<file path="config.mk">
export PLATFORM = asap7
export DESIGN_NAME = ram_wr_seq
export DESIGN_NICKNAME = d
export VERILOG_FILES = /design/src/rtl/ram_pkg.sv /design/src/rtl/btn_debounce.sv /design/src/rtl/ram_wr_seq.sv
export SDC_FILE = /design/constraint.sdc
export NUM_CORES = 1
export LEC_CHECK = 0
export ABC_AREA = 1
export BUFFER_PORTS_ARGS = -buffer_cell BUFx2_ASAP7_75t_R
export CORE_ASPECT_RATIO = 0.9
export CORE_MARGIN = 1.5
export CORE_UTILIZATION = 40
export CORNER = BC
export DETAILED_ROUTE_END_ITERATION = 12
export PLACE_DENSITY_LB_ADDON = 0.15
export SLEW_MARGIN = 5
export SYNTH_ARGS = -nofsm -noshare
export SYNTH_HDL_FRONTEND = slang
export SYNTH_SLANG_ARGS = --single-unit
</file>
<file path="constraint.sdc">
# times in ps, capacitances in fF
create_clock -name clk -period 285 [get_ports clk]
set_input_delay 14.25 -clock clk [delete_from_list [all_inputs] [get_ports clk]]
set_output_delay 14.25 -clock clk [all_outputs]
set_load 2 [all_outputs]
</file>
<file path="src/rtl/ram_pkg.sv">
// Shared widths, state encoding and fill-pattern helper for the RAM write sequencer.
package ram_pkg;

    localparam int ADDR_W    = 5;
    localparam int DATA_W    = 4;
    localparam int RAM_DEPTH = 2 ** ADDR_W;

    localparam int NUM_BTN  = 2;
    localparam int BTN_WR   = 0;
    localparam int BTN_FILL = 1;

    typedef enum logic [1:0] {
        IDLE  = 2'd0,
        WRITE = 2'd1,
        FILL  = 2'd2,
        DONE  = 2'd3
    } seq_state_e;

    // Fill pattern: seed plus the low address bits, wrapping at the word width.
    function automatic logic [DATA_W-1:0] fill_word(input logic [DATA_W-1:0] seed,
                                                    input logic [ADDR_W-1:0] idx);
        return seed + idx[DATA_W-1:0];
    endfunction

endpackage

</file>
<file path="src/rtl/btn_debounce.sv">
// Button conditioner: 2-flop synchroniser, stability counter, and a one-cycle
// pulse on each accepted rising edge of the clean level.
module btn_debounce #(
    parameter int DEBOUNCE_CYCLES = 250000
) (
    input  logic clk,
    input  logic rst,
    input  logic btn_raw,
    output logic pulse
);

    localparam int CNT_W = $clog2(DEBOUNCE_CYCLES + 1);

    logic             sync1_q, sync1_d;
    logic             sync2_q, sync2_d;
    logic             clean_q, clean_d;
    logic             pulse_q, pulse_d;
    logic [CNT_W-1:0] cnt_q, cnt_d;

    always_comb begin
        sync1_d = btn_raw;
        sync2_d = sync1_q;
        clean_d = clean_q;
        pulse_d = 1'b0;
        cnt_d   = '0;
        // Any sample that agrees with the clean level restarts the count.
        if (sync2_q != clean_q) begin
            if (cnt_q == CNT_W'(DEBOUNCE_CYCLES - 1)) begin
                clean_d = sync2_q;
                pulse_d = sync2_q;
            end else begin
                cnt_d = cnt_q + 1'b1;
            end
        end
    end

    always_ff @(posedge clk) begin
        if (rst) begin
            sync1_q <= 1'b0;
            sync2_q <= 1'b0;
            clean_q <= 1'b0;
            pulse_q <= 1'b0;
            cnt_q   <= '0;
        end else begin
            sync1_q <= sync1_d;
            sync2_q <= sync2_d;
            clean_q <= clean_d;
            pulse_q <= pulse_d;
            cnt_q   <= cnt_d;
        end
    end

    assign pulse = pulse_q;

endmodule

</file>
<file path="src/rtl/ram_wr_seq.sv">
// RAM write sequencer: debounced single writes (manual or auto-increment address)
// and a one-press 32-word pattern fill, driving the RAM port from registers.
module ram_wr_seq
    import ram_pkg::*;
#(
    parameter int DEBOUNCE_CYCLES = 250000
) (
    input  logic              clk,
    input  logic              rst,
    input  logic [ADDR_W-1:0] sw_addr,
    input  logic [DATA_W-1:0] sw_data,
    input  logic              btn_write,
    input  logic              btn_fill,
    input  logic              mode_auto,
    output logic [ADDR_W-1:0] ram_addr,
    output logic [DATA_W-1:0] ram_din,
    output logic              ram_we,
    output logic              busy,
    output logic              done,
    output logic [ADDR_W-1:0] ptr
);

    logic [NUM_BTN-1:0] btn_raw, btn_p;
    logic               wr_p, fill_p;

    assign btn_raw = {btn_fill, btn_write};

    for (genvar i = 0; i < NUM_BTN; i++) begin : g_db
        btn_debounce #(.DEBOUNCE_CYCLES(DEBOUNCE_CYCLES)) u_db (
            .clk     (clk),
            .rst     (rst),
            .btn_raw (btn_raw[i]),
            .pulse   (btn_p[i])
        );
    end

    assign wr_p   = btn_p[BTN_WR];
    assign fill_p = btn_p[BTN_FILL];

    seq_state_e        state_q, state_d;
    logic [ADDR_W-1:0] idx_q, idx_d;
    logic [DATA_W-1:0] seed_q, seed_d;
    logic [ADDR_W-1:0] ptr_q, ptr_d;
    logic [ADDR_W-1:0] addr_q, addr_d;
    logic [DATA_W-1:0] din_q, din_d;
    logic              we_q, we_d;
    logic              busy_q, busy_d;
    logic              done_q, done_d;

    always_ff @(posedge clk) begin
        if (rst) begin
            state_q <= IDLE;
            idx_q   <= '0;
            seed_q  <= '0;
            ptr_q   <= '0;
            addr_q  <= '0;
            din_q   <= '0;
            we_q    <= 1'b0;
            busy_q  <= 1'b0;
            done_q  <= 1'b0;
        end else begin
            state_q <= state_d;
            idx_q   <= idx_d;
            seed_q  <= seed_d;
            ptr_q   <= ptr_d;
            addr_q  <= addr_d;
            din_q   <= din_d;
            we_q    <= we_d;
            busy_q  <= busy_d;
            done_q  <= done_d;
        end
    end

    // Fill wins over write when both pulses land on the same cycle.
    always_comb begin
        state_d = state_q;
        case (state_q)
            IDLE:    if (fill_p) state_d = FILL;
                     else if (wr_p) state_d = WRITE;
            WRITE:   state_d = IDLE;
            FILL:    if (idx_q == '1) state_d = DONE;
            DONE:    state_d = IDLE;
            default: state_d = IDLE;
        endcase
    end

    // Registered outputs are loaded on the edge that enters each state, so
    // ram_we is high for exactly the cycles spent in WRITE and FILL.
    always_comb begin
        idx_d  = idx_q;
        seed_d = seed_q;
        ptr_d  = ptr_q;
        addr_d = mode_auto ? ptr_q : sw_addr;
        din_d  = sw_data;
        we_d   = 1'b0;
        busy_d = 1'b0;
        done_d = 1'b0;
        case (state_q)
            IDLE: begin
                if (fill_p) begin
                    seed_d = sw_data;
                    idx_d  = '0;
                    addr_d = '0;
                    din_d  = fill_word(sw_data, '0);
                    we_d   = 1'b1;
                    busy_d = 1'b1;
                end else if (wr_p) begin
                    we_d   = 1'b1;
                    busy_d = 1'b1;
                end
            end
            WRITE: begin
                if (mode_auto) ptr_d = ptr_q + 1'b1;
            end
            FILL: begin
                if (idx_q != '1) begin
                    idx_d  = idx_q + 1'b1;
                    addr_d = idx_d;
                    din_d  = fill_word(seed_q, idx_d);
                    we_d   = 1'b1;
                    busy_d = 1'b1;
                end else begin
                    done_d = 1'b1;
                    ptr_d  = '0;
                end
            end
            default: ;
        endcase
    end

    assign ram_addr = addr_q;
    assign ram_din  = din_q;
    assign ram_we   = we_q;
    assign busy     = busy_q;
    assign done     = done_q;
    assign ptr      = ptr_q;

endmodule
</file>
[Yosys cells after proc, flatten, opt, wreduce, memory -nomap -nowiden]
Index checks and enable logic that the tools add are counted.
Operators by class
  add/sub/neg operators: 5
  eq/ne operators: 15
  muxes and demuxes: 21
  bitwise operators: 5
  reductions and logical operators: 15
Operator list (count)
  $add 18x1->18 const B: 2
  $eq 18x18->1 const B: 2
  $mux 5: 7
  $pmux 5 s2: 3
  $reduce_or 3->1: 4
  $add 5x1->5 const B: 2
  $mux 4: 2
  $ne 2x2->1 const B: 4
  $reduce_and 2->1: 4
  $mux 2: 3
  $pmux 2 s3: 1
  $reduce_and 3->1: 2
  $eq 5x5->1 const B: 1
  $ne 5x5->1 const B: 1
  $not 1->1: 5
  $add 4x4->4: 1
  $eq 2x2->1 const B: 2
  $mux 1: 4
  $reduce_bool 2->1: 2
  $reduce_or 2->1: 2
  $ne 3x1->1 const B: 1
  $eq 2x1->1 const B: 1
  $logic_not 2->1: 1
  $ne 1x1->1: 2
  other kinds (2): 2
Storage, ports and cells
  flip-flop bits (word level): 71
  input bits: 14
  output and inout port bits: 17

[Logic depth before layout (Yosys ltp)]
Gate-level depths: netlist (run 1).
  depth in word-level cells: 4
  depth in mapped cells: 9
  depth with buffers taken out: 8

[By module]
A second synthesis (run 1) with hierarchy kept.
Unflattened totals
  cells, all modules: 493
  area total of the unflattened synthesis: 61.863 sq um
By module, submodules not included
  btn_debounce: times used 2, cells each 155, area an instance 19.523 sq um, sequential area each 6.415 sq um
  ram_wr_seq: times used 1, cells each 183, area an instance 22.818 sq um, sequential area each 7.873 sq um

[Worst setup path before layout (run 1)]
Ideal clock, no wire load.
  kind: reg2reg
  from: register idx_q[0]
  to: register din_q[3] (netlist: ram_din[3])
  data arrival time: 183.2 ps
  path slack: 86.7 ps
  stages on the path, launching flop included: 9
  buffers on the path: 1
  path through: DFFHQNx1 -> BUFx3 -> XOR2x2 -> INVx1 -> FAx1 -> FAx1 -> XNOR2x2 -> XOR2x2 -> AOI21x1
Between the ends
  cells in the longest elaborated chain, start to end: 4
  elaborated cells between the ends (all ways): 5
RTL lines
  from (decl): RTL line ram_wr_seq.sv:41  | logic [ADDR_W-1:0] idx_q, idx_d;
  from (signal assigned): RTL line ram_wr_seq.sv:63  | idx_q <= idx_d;
  $add 5x1->5: RTL line ram_wr_seq.sv:117  | idx_d = idx_q + 1'b1;
  $add 4x4->4: RTL line ram_pkg.sv:22  | return seed + idx[DATA_W-1:0];
  $mux 4 (*): RTL line ram_wr_seq.sv:116  | if (idx_q != '1) begin
  $mux 4 (*)
  to (signal assigned): RTL line ram_wr_seq.sv:67  | din_q <= din_d;
  to (decl): RTL line ram_wr_seq.sv:45  | logic [DATA_W-1:0] din_q, din_d;
Mark *: on every way between the ends. The rest lies on a longest branch, timed or not.
A chain may end at the register's enable or synchronous reset.

[Final worst setup path (run 1)]
Ends and elaborated chain as after synthesis.

==> metrics, run 1 <==
post-synthesis simple-gate area fraction 37.6%; Bufs and invs on worst path 1; Crit path required time between 300 and 400 ps; worst-path fanout max 7; Final setup violation count 0; distinct cell type count after synthesis 31; static leakage 39.7 nW; Mapped Area 60.7 um^2; die height 14.7 um; CTS buffer count 9; Setup crit end kind register; final hold violation count 0; Max Cap Violations 0; Syn Inst Count 475; Global Route Usage Sum 5.25%; Cell Pwr Density 10600 mW/mm^2; RSZ-0062 raised after global routing no; largest family of logic cells by synthesized area simple AND/OR/NAND/NOR gates; root buf cell BUFx4; Clock Sinks 71; design area 67.5 um^2; global route overflow 0; minimum clock period 212 ps; fin nets 539; full die area 235 um^2; Placer Congestion slightly above 0.5; Worst-Skew Late Latency 47 ps; Crit Path Class reg2reg; top post-synthesis cells by area DFFHQNx1 (34%), NOR2x1 (10%), NAND2x1 (8.8%); Mean Syn Cell Area 0.128 um^2; Starting Density 41.3%; critical path's top delay family XOR/XNOR gates; largest net degree at the start of global routing 24; htree depth 3; Hold Crit Class in2reg; Ports 31; Synth warnings 1; row count 42; Area Overhead vs Synth 11.2%; Compound-Gate Fraction of Synth Area 14.7%; crit path cell chain XOR2x2, INVx1, FAx1, FAx1, XNOR2x2, XOR2x2, AOI21x1; Post-DP Area 64.1 um^2; DRC errors left 0; ant diodes 0; top-area cell type share of the netlist area 34.1%; first-pass GRT wire length 1620 um; CTS tree done; Reg clk slew, reported paths 18 ps; Worst Path Arrival 250 ps; die span in x 16.0 um; Yosys reg bits 71; Post CTS Setup Buffer Count 0; I/O Buffers 30; final wirelength approximately 940 um; Pre-antenna DRT Iters 2; antenna-violating nets left 0; Mapped Nets slightly below 500; Fmax 4.71 GHz; clk_skew 2.61 ps; vias per inst ~6; final worst path period share 74.4%; setup TNS 0 ps; share of cells above drive strength 1 26.7%; final number of max-transition violations 0; post-DP HPWL between 700 and 800 um; Worst path slowest cell DFFHQNx1; clk buf depth 2; leading area contributor after synthesis DFFHQNx1; vias in the first global route between 3000 and 4000; number of cells upsized or downsized after cts 0; WL per Instance 1.54 um; startpoint types register; register area share after synthesis between 30% and 40%; CP peak stage delay 60 ps; Fill cells 764; Placeable Area approximately 150 um^2; most frequent cells in the layout NOR2x1 (71), DFFHQNx1 (71), INVx1 (65); initial DRC count between 50 and 60; XOR/XNOR Fraction of Synth Area 5.02%; Post-CTS Hold Buffers 16; relative slew slack 63.6%; Worst-Margin Slew 117 ps; adder-cell share of the synthesized area 0.672%; Vias ~3600; status finished clean; IR drop worst, VDD 3650 uV
stage by stage:
stage          setup slack (ps)  total power, mW  hold slack, ps  util, %  std cells
5_1_grt                    66.1            0.737            2.90     45.9        612
2_1_floorplan              86.7            0.415            16.4        -        475
3_5_place_dp               71.0            0.422            28.4     43.6        577
6_report                   72.9            0.716            3.78     45.9        612
4_1_cts                    71.7            0.723           0.314     45.8        609
3_3_place_gp               73.5            0.422            28.2     43.6        577
power by group:
group / total [mW] / switching [mW] / internal (mW)
clock: 0.303 / 0.142 / 0.161
combinational: 0.0355 / 0.0187 / 0.0168
sequential: 0.378 / 0.00156 / 0.377
synth_stat cells:
cell type	n
AND2x2	17
AND2x4	1
AND3x1	6
AND4x1	2
AO21x1	14
AOI211x1	1
AOI21x1	37
BUFx12f	1
BUFx2	10
BUFx3	2
BUFx4f	1
BUFx6f	2
DFFHQNx1	71
FAx1	2
INVx1	65
INVx2	5
INVx3	1
NAND2x1	61
NAND2x2	4
NAND3x1	24
NAND3x2	1
NOR2x1	71
NOR2x2	9
NOR3x1	17
OA211x2	2
OA21x2	12
OAI21x1	15
OR2x2	1
OR4x1	1
XNOR2x2	5
XOR2x2	14
routing by layer:
layer	wire, um	part of all wire [%]	up-vias	GRT usage (%)
M7	0	0	-	0
M6	0	0	0	0
M5	32	3.4	0	1.72
M4	46	4.9	28	2.24
M3	427	45	93	9.58
M2	436	46	1949	12.2
M1	-	-	1570	-
final timing paths:
| check | start | end | slack [ps] | depth (start not counted) |
|---|---|---|---|---|
| worst max-delay path | idx_q[0]$_SDFFE_PP0P_ | ram_din[3]$_SDFF_PP0_ | 73 | 7 |
| worst min-delay path | rst | ptr[3]$_SDFFE_PP0P_ | 4 | 3 |
| worst max register to register | idx_q[0]$_SDFFE_PP0P_ | ram_din[3]$_SDFF_PP0_ | 73 | 7 |
| worst min register to register | g_db[1].u_db.sync1_q$_SDFF_PP0_ | g_db[1].u_db.sync2_q$_SDFF_PP0_ | 33 | 1 |
tightest hold or removal path, cell delays in order:
cell	delay, ps
BUFx2	11
BUFx3	27
AOI21x1	10
sequential cells by signal, indices dropped and copies added, names as in the netlist:
signal / flops
g_db.u_db.cnt_q: 36
g_db.u_db.sync1_q: 2
state_q: 2
ptr: 5
ram_addr: 5
idx_q: 5
busy: 1
g_db.u_db.pulse: 2
seed_q: 4
g_db.u_db.sync2_q: 2
g_db.u_db.clean_q: 2
ram_din: 4
done: 1
area by class of cell:
| cell class | instances | area [um^2] | share of cell area [%] |
|---|---|---|---|
| clock buffers | 13 | 1.74 | 2.57 |
| clock inverters | 3 | 0.248 | 0.367 |
| flip-flops and latches | 71 | 20.7 | 30.7 |
| inverters | 71 | 3.21 | 4.75 |
| multi-input cells | 317 | 35.2 | 52.2 |
| well taps | 84 | 2.45 | 3.63 |
| repair buffers | 53 | 3.92 | 5.81 |
cells by family (layout without fill, tap and decap cells):
kind of cell	count (synthesis)	count (layout)
AOI/OAI and AO/OA	81	81
xor gates and xnor gates	19	19
adders and majority gates	2	2
buffers and inverters	87	140
DFF	71	71
and+or+nand+nor	215	215
Note: power is estimated with default switching activity, not from simulation.
==> run 2, diff against run 1 <==
Clock period 285 ps to 190 ps, I/O delays scaled along.
==> run 2 against run 1 <==
Compared with the run above: utilization is 1.7 points higher; critical path depth stayed put; sequential cell count stayed put; routed wire length is 2.8% higher; sequential share of layout area is 1.1 points lower; setup slack worse by 70 ps; clock skew is 0.12 ps lower; via count is 3.5% higher; global-route usage is 0.20 points higher; clock power is 29% higher; power is 42% higher; first-iteration DRC count is 49% lower; critical path type unchanged.
==> metrics, run 2 (synthesis gave the netlist of run 1 again) <==
row count 42 (unchanged); initial DRC count 30 (-49%); die height 14.7 um (unchanged); htree depth 3 (unchanged); final worst path period share 98.7% (+24 points); CTS buffer count 9 (unchanged); worst-path fanout max 4 (-3); Fill cells 773 (+1.2%); IR drop worst, VDD 4450 uV (+22%); status finished clean; global route overflow 0 (unchanged); design area 70.1 um^2 (+3.8%); WL M2 445 um (+2.1%); Setup WS post-layout 2.42 ps (-70.4 ps); WL M3 438 um (+2.6%); most common cell after layout, fill and taps aside NOR2x1; Placeable Area 147 um^2 (unchanged); share of cells above drive strength 1 31.0% (+4.3 points); Worst path slowest cell DFFHQNx2; clk buf depth 2 (unchanged); most frequent cells in the layout NOR2x1 (71), DFFHQNx1 (70), INVx1 (64); Multi-input gate area 35.2 um^2 (unchanged); Crit path required time 230 ps (-94 ps); largest net degree at the start of global routing 18 (-25%); root buf cell BUFx4; Clock Sinks 71 (unchanged); max reg flops 36 (unchanged); crit path cell chain XOR2x2, INVx2, FAx1, FAx1, XNOR2x2, XOR2x2, AOI21x1; CP peak stage delay 50 ps (-10 ps); DRC errors left 0 (unchanged); setup TNS 0 ps (unchanged); Worst Path Arrival 227 ps (-23 ps); clk_skew 2.49 ps (-0.116 ps); Crit Path Class reg2reg; Cell Pwr Density 14500 mW/mm^2 (+37%); vias in the first global route 3737 (+4.0%); final wirelength 968 um (+2.8%); Placer Congestion 0.532 (+4.6%); final hold violation count 0 (unchanged); Area Overhead vs Synth 15.4%; static leakage 43.8 nW (+10%); Pre-antenna DRT Iters 5 (+3); Ports 31 (unchanged); final number of max-transition violations 0 (unchanged); Fmax 5.33 GHz (+13%); vias per inst 5.87 (-1.4%); post-DP HPWL 754 um (+6.4%); FF/Latch Area 20.7 um^2 (about the same); Post-DP Area 66.3 um^2 (+3.3%); largest reg by FF count g_db.u_db.cnt_q; worst slack at placement -6.13 ps (-77.1 ps); relative slew slack 80.4% (+17 points); Reg clk slew, reported paths 16 ps (about the same); routed wl M4 55 um (+20%); Hold Crit Class in2reg; Setup crit end kind register; minimum clock period 188 ps (-24.6 ps); startpoint types register; CTS tree done; die span in x 16.0 um (unchanged); full die area 235 um^2 (unchanged); ant diodes 0 (unchanged); Starting Density 41.3% (unchanged); fin nets 571 (+5.9%); WL per Instance 1.51 um (-2.0%); Worst-Skew Late Latency 47 ps (about the same); Worst-Margin Slew 62.6 ps (-54.0 ps); antenna-violating nets left 0 (unchanged); first-pass GRT wire length 1670 um (+3.2%); Final setup violation count 0 (unchanged); I/O Buffers 30 (unchanged); Max Cap Violations 0 (unchanged); Vias 3766 (+3.5%); Global Route Usage Sum 5.46% (+0.20 points); RSZ-0062 raised after global routing yes
==> run 2: cell count changes in the layout (fill, tap and decap cells not counted), moves of 2 or more <==
| cell | previous run | this run |
|---|---|---|
| BUFx3 | 4 | 28 |
| INVx3 | 3 | 1 |
| BUFx2 | 49 | 57 |
| BUFx6f | 0 | 3 |
==> run 2: per-layer routing <==
metal / GRT usage (%) / part of all wire, %
M2: 12.4 / 46
M3: 10.1 / 45
M4: 2.27 / 5.7
M5: 1.87 / 2.9
M6: 0 / 0
M7: 0 / 0
==> run 2: path summary, 6_finish.rpt <==
kind         cells past startpoint  slack, ps                               to                             from
max reg2reg                      7          2            ram_din[3]$_SDFF_PP0_            idx_q[0]$_SDFFE_PP0P_
min reg2reg                      1         33  g_db[0].u_db.sync2_q$_SDFF_PP0_  g_db[0].u_db.sync1_q$_SDFF_PP0_
max                              7          2            ram_din[3]$_SDFF_PP0_            idx_q[0]$_SDFFE_PP0P_
min                              4          4            idx_q[4]$_SDFFE_PP0P_                              rst
==> run 2: what timing repair did <==
action	4_1_cts	5_1_grt
cloned	0	0
setup endpoints to repair	1	5
setup buffers	1	4
hold endpoints to repair	29	0
resized for setup	1	0
hold buffers	24	0
pin swaps	0	1
==> run 2: layout make-up <==
cell class | count | area share (%)
clock buffers | 14 | 2.29
well taps | 84 | 3.50
multi-input cells | 317 | 50.3
inverters | 71 | 4.60
repair buffers | 85 | 9.74
flip-flops and latches | 71 | 29.6
==> run 2: worst max-delay path, delay by kind of cell, from the launching register on <==
family | cells | cell delay (ps)
AOI/OAI and AO/OA | 1 | 8
xor gates and xnor gates | 3 | 75
adders and majority gates | 2 | 41
buffers and inverters | 1 | 6
DFF | 1 | 50
==> run 2: per-stage QoR <==
step,utilization [%],hold slack [ps],power (mW),instances
after detailed placement,45.1,23.4,0.635,599
final,47.7,3.95,1.02,642
after global placement,45.1,23.3,0.635,599
after global routing,47.7,2.79,1.04,642
after floorplan,-,11.7,0.622,475
after CTS,47.4,3.04,1.03,638
==> run 2: power by group <==
| group | switching [mW] | internal (mW) | leakage (nW) |
|---|---|---|---|
| clock network | 0.187 | 0.203 | 1.27 |
| registers | 0.00239 | 0.566 | 11.7 |
| logic | 0.0290 | 0.0277 | 30.8 |
| total | 0.218 | 0.797 | 43.8 |
==> run 3, diff against run 2 <==
--- a/config.mk
+++ b/config.mk
@@ -15,2 +15,3 @@
 export PLACE_DENSITY_LB_ADDON = 0.15
+export SKIP_LAST_GASP = 1
 export SLEW_MARGIN = 5
==> constraint.sdc (replaced) <==
# times in ps, capacitances in fF
create_clock -name clk -period 190 [get_ports clk]
set_input_delay 19 -clock clk [delete_from_list [all_inputs] [get_ports clk]]
set_output_delay 19 -clock clk [all_outputs]
set_load 2 [all_outputs]
==> run 3 against run 2 <==
Compared with the run above: die area unchanged; first-iteration DRC count up 27%; combinational power down 10%; power down 0.51%; cell area down 1.9%; sequential share of layout area up 0.56 points; maximum frequency down 0.16%; critical endpoint unchanged; largest power group unchanged.
==> metrics, run 3 (synthesis gave the netlist of run 1 again) <==
sw power 0.217 mW (-0.36%); R2R Setup Slk 2 ps (about the same); reg2reg path depth 7 (unchanged); Hold Crit Class in2reg; Cell Pwr Density 14700 mW/mm^2 (+1.4%); Fill cells 775 (+0.26%); CTS buffer count 9 (unchanged); share of cells above drive strength 1 28.8% (-2.2 points); Clk pwr share 38.7% (+0.3 points); full die area 235 um^2 (unchanged); clk_skew 2.34 ps (-0.155 ps); Final Util 46.8% (-0.88 points); final wirelength 960 um (-0.83%); startpoint types register; first-pass GRT wire length 1650 um (-1.2%); WL per Instance 1.54 um (+1.9%); Setup WS post-layout 2.12 ps (-0.302 ps); Area Overhead vs Synth 13.2%; Crit Path Class reg2reg; most common cell after layout, fill and taps aside NOR2x1; max layer used M5; antenna-violating nets left 0 (unchanged); WL M3 432 um (-1.4%); DRC errors left 0 (unchanged); sw frac 21.5% (+0.033 points); die height 14.7 um (unchanged); Placeable Area 147 um^2 (unchanged); Max Cap Violations 0 (unchanged); final hold violation count 0 (unchanged); Worst path slowest cell DFFHQNx2; Global Route Usage Sum 5.41% (-0.047 points); Reg clk slew, reported paths 16 ps (about the same); RSZ-0062 raised after global routing yes; htree depth 3 (unchanged); Bufs and invs on worst path 1 (unchanged); WL M2 442 um (-0.67%); minimum clock period 188 ps (+0.302 ps); static leakage 42.6 nW (-2.7%); Worst-Skew Late Latency 47 ps (about the same); crit path cell chain XOR2x2, INVx2, FAx1, FAx1, XNOR2x2, XOR2x2, AOI21x1; Setup crit end kind register; vias per inst 5.92 (+0.95%); initial DRC count 38 (+27%); post-DP HPWL 754 um (unchanged); Placer Congestion 0.532 (unchanged); worst slack at placement -6.13 ps (unchanged); root buf cell BUFx4; Setup crit end ram_din[3]$_SDFF_PP0_; R2R Path End ram_din[3]$_SDFF_PP0_; Clock Sinks 71 (unchanged); max reg flops 36 (unchanged); RR Startpoint idx_q[0]$_SDFFE_PP0P_; IR drop worst, VDD 4350 uV (-2.3%); final worst path period share 98.9% (+0.16 points); Worst-Margin Slew 77.0 ps (+14.5 ps); critical path's top delay family XOR/XNOR gates; hold path cells 3 (-1); largest reg by FF count g_db.u_db.cnt_q; vias in the first global route 3676 (-1.6%); CP peak stage delay 50 ps (about the same); fin nets 554 (-3.0%); largest net degree at the start of global routing 18 (unchanged); I/O Buffers 30 (unchanged); final number of max-transition violations 0 (unchanged); routed wl M4 55 um (unchanged); Crit path depth 7 (unchanged); Ports 31 (unchanged); row count 42 (unchanged); CP startpoint idx_q[0]$_SDFFE_PP0P_; Post-DP Area 66.3 um^2 (unchanged); status finished clean; setup TNS 0 ps (unchanged); Fmax 5.32 GHz (-0.16%); Vias 3701 (-1.7%); most frequent cells in the layout NOR2x1 (71), DFFHQNx1 (70), INVx1 (64); Pwr Total 1.01 mW (-0.51%); Final setup violation count 0 (unchanged); Starting Density 41.3% (unchanged); ant diodes 0 (unchanged); global route overflow 0 (unchanged); Pre-antenna DRT Iters 5 (unchanged); Crit path required time 229 ps (about the same); P_int 0.793 mW (-0.55%); die span in x 16.0 um (unchanged); design area 68.8 um^2 (-1.9%); CTS tree done; Worst Path Arrival 227 ps (about the same); Seq pwr share 56.3% (+0.3 points); Gate power share 5.0% (-0.6 points); clk buf depth 2 (unchanged); worst-path fanout max 4 (unchanged); relative slew slack 75.9% (-4.5 points)
[run 3: worst min-delay path by stage]
stage,startpoint,endpoint,slack (ps)
6_report,rst,idx_q[4]$_SDFFE_PP0P_,2
5_1_grt,rst,ram_addr[4]$_SDFF_PP0_,0.6
4_1_cts,rst,idx_q[4]$_SDFFE_PP0P_,1
3_5_place_dp,btn_write,g_db[0].u_db.sync1_q$_SDFF_PP0_,33
3_3_place_gp,btn_write,g_db[0].u_db.sync1_q$_SDFF_PP0_,33
2_1_floorplan,btn_write,g_db[0].u_db.sync1_q$_SDFF_PP0_,21
[run 3: worst min-delay path, stage by stage]
cell	delay [ps]
BUFx2	13
BUFx3	20
AOI21x1	8
[run 3: metrics by stage]
stage	hold WS, ps	std cells
6_report	2.32	625
5_1_grt	0.553	625
4_1_cts	1.03	625
3_5_place_dp	32.9	599
3_3_place_gp	32.8	599
2_1_floorplan	21.2	475
[run 3: final cells by class]
class / count / area [um^2] / share of cell area, %
multi-input combinational: 317 / 35.2 / 51.3
sequential: 71 / 20.7 / 30.1
timing repair buffer: 68 / 5.53 / 8.04
inverter: 71 / 3.22 / 4.69
tap: 84 / 2.45 / 3.56
clock buffer: 14 / 1.60 / 2.33
[run 3: what timing repair did]
item,in CTS,in global routing
hold buffers,11,0
pin swaps,0,1
gates resized for setup,1,0
hold endpoints to repair,10,0
setup buffers,1,0
endpoints found under the setup margin,1,4
[run 3: metal layers]
metal  global-route usage [%]  up-vias
M6                          0        0
M1                          -     1598
M7                          0        -
M4                       2.32       29
M2                       12.3     1983
M5                       1.91        0
M3                       9.94       91
[run 3: power groups by stage]
stage / Sequential [mW] / Combinational [mW] / Clock, mW
after floorplan: 0.588 / 0.0339 / 0
after global placement: 0.588 / 0.0465 / 0
after detailed placement: 0.588 / 0.0466 / 0
after CTS: 0.568 / 0.0516 / 0.401
after global routing: 0.568 / 0.0538 / 0.416
final: 0.568 / 0.0509 / 0.391
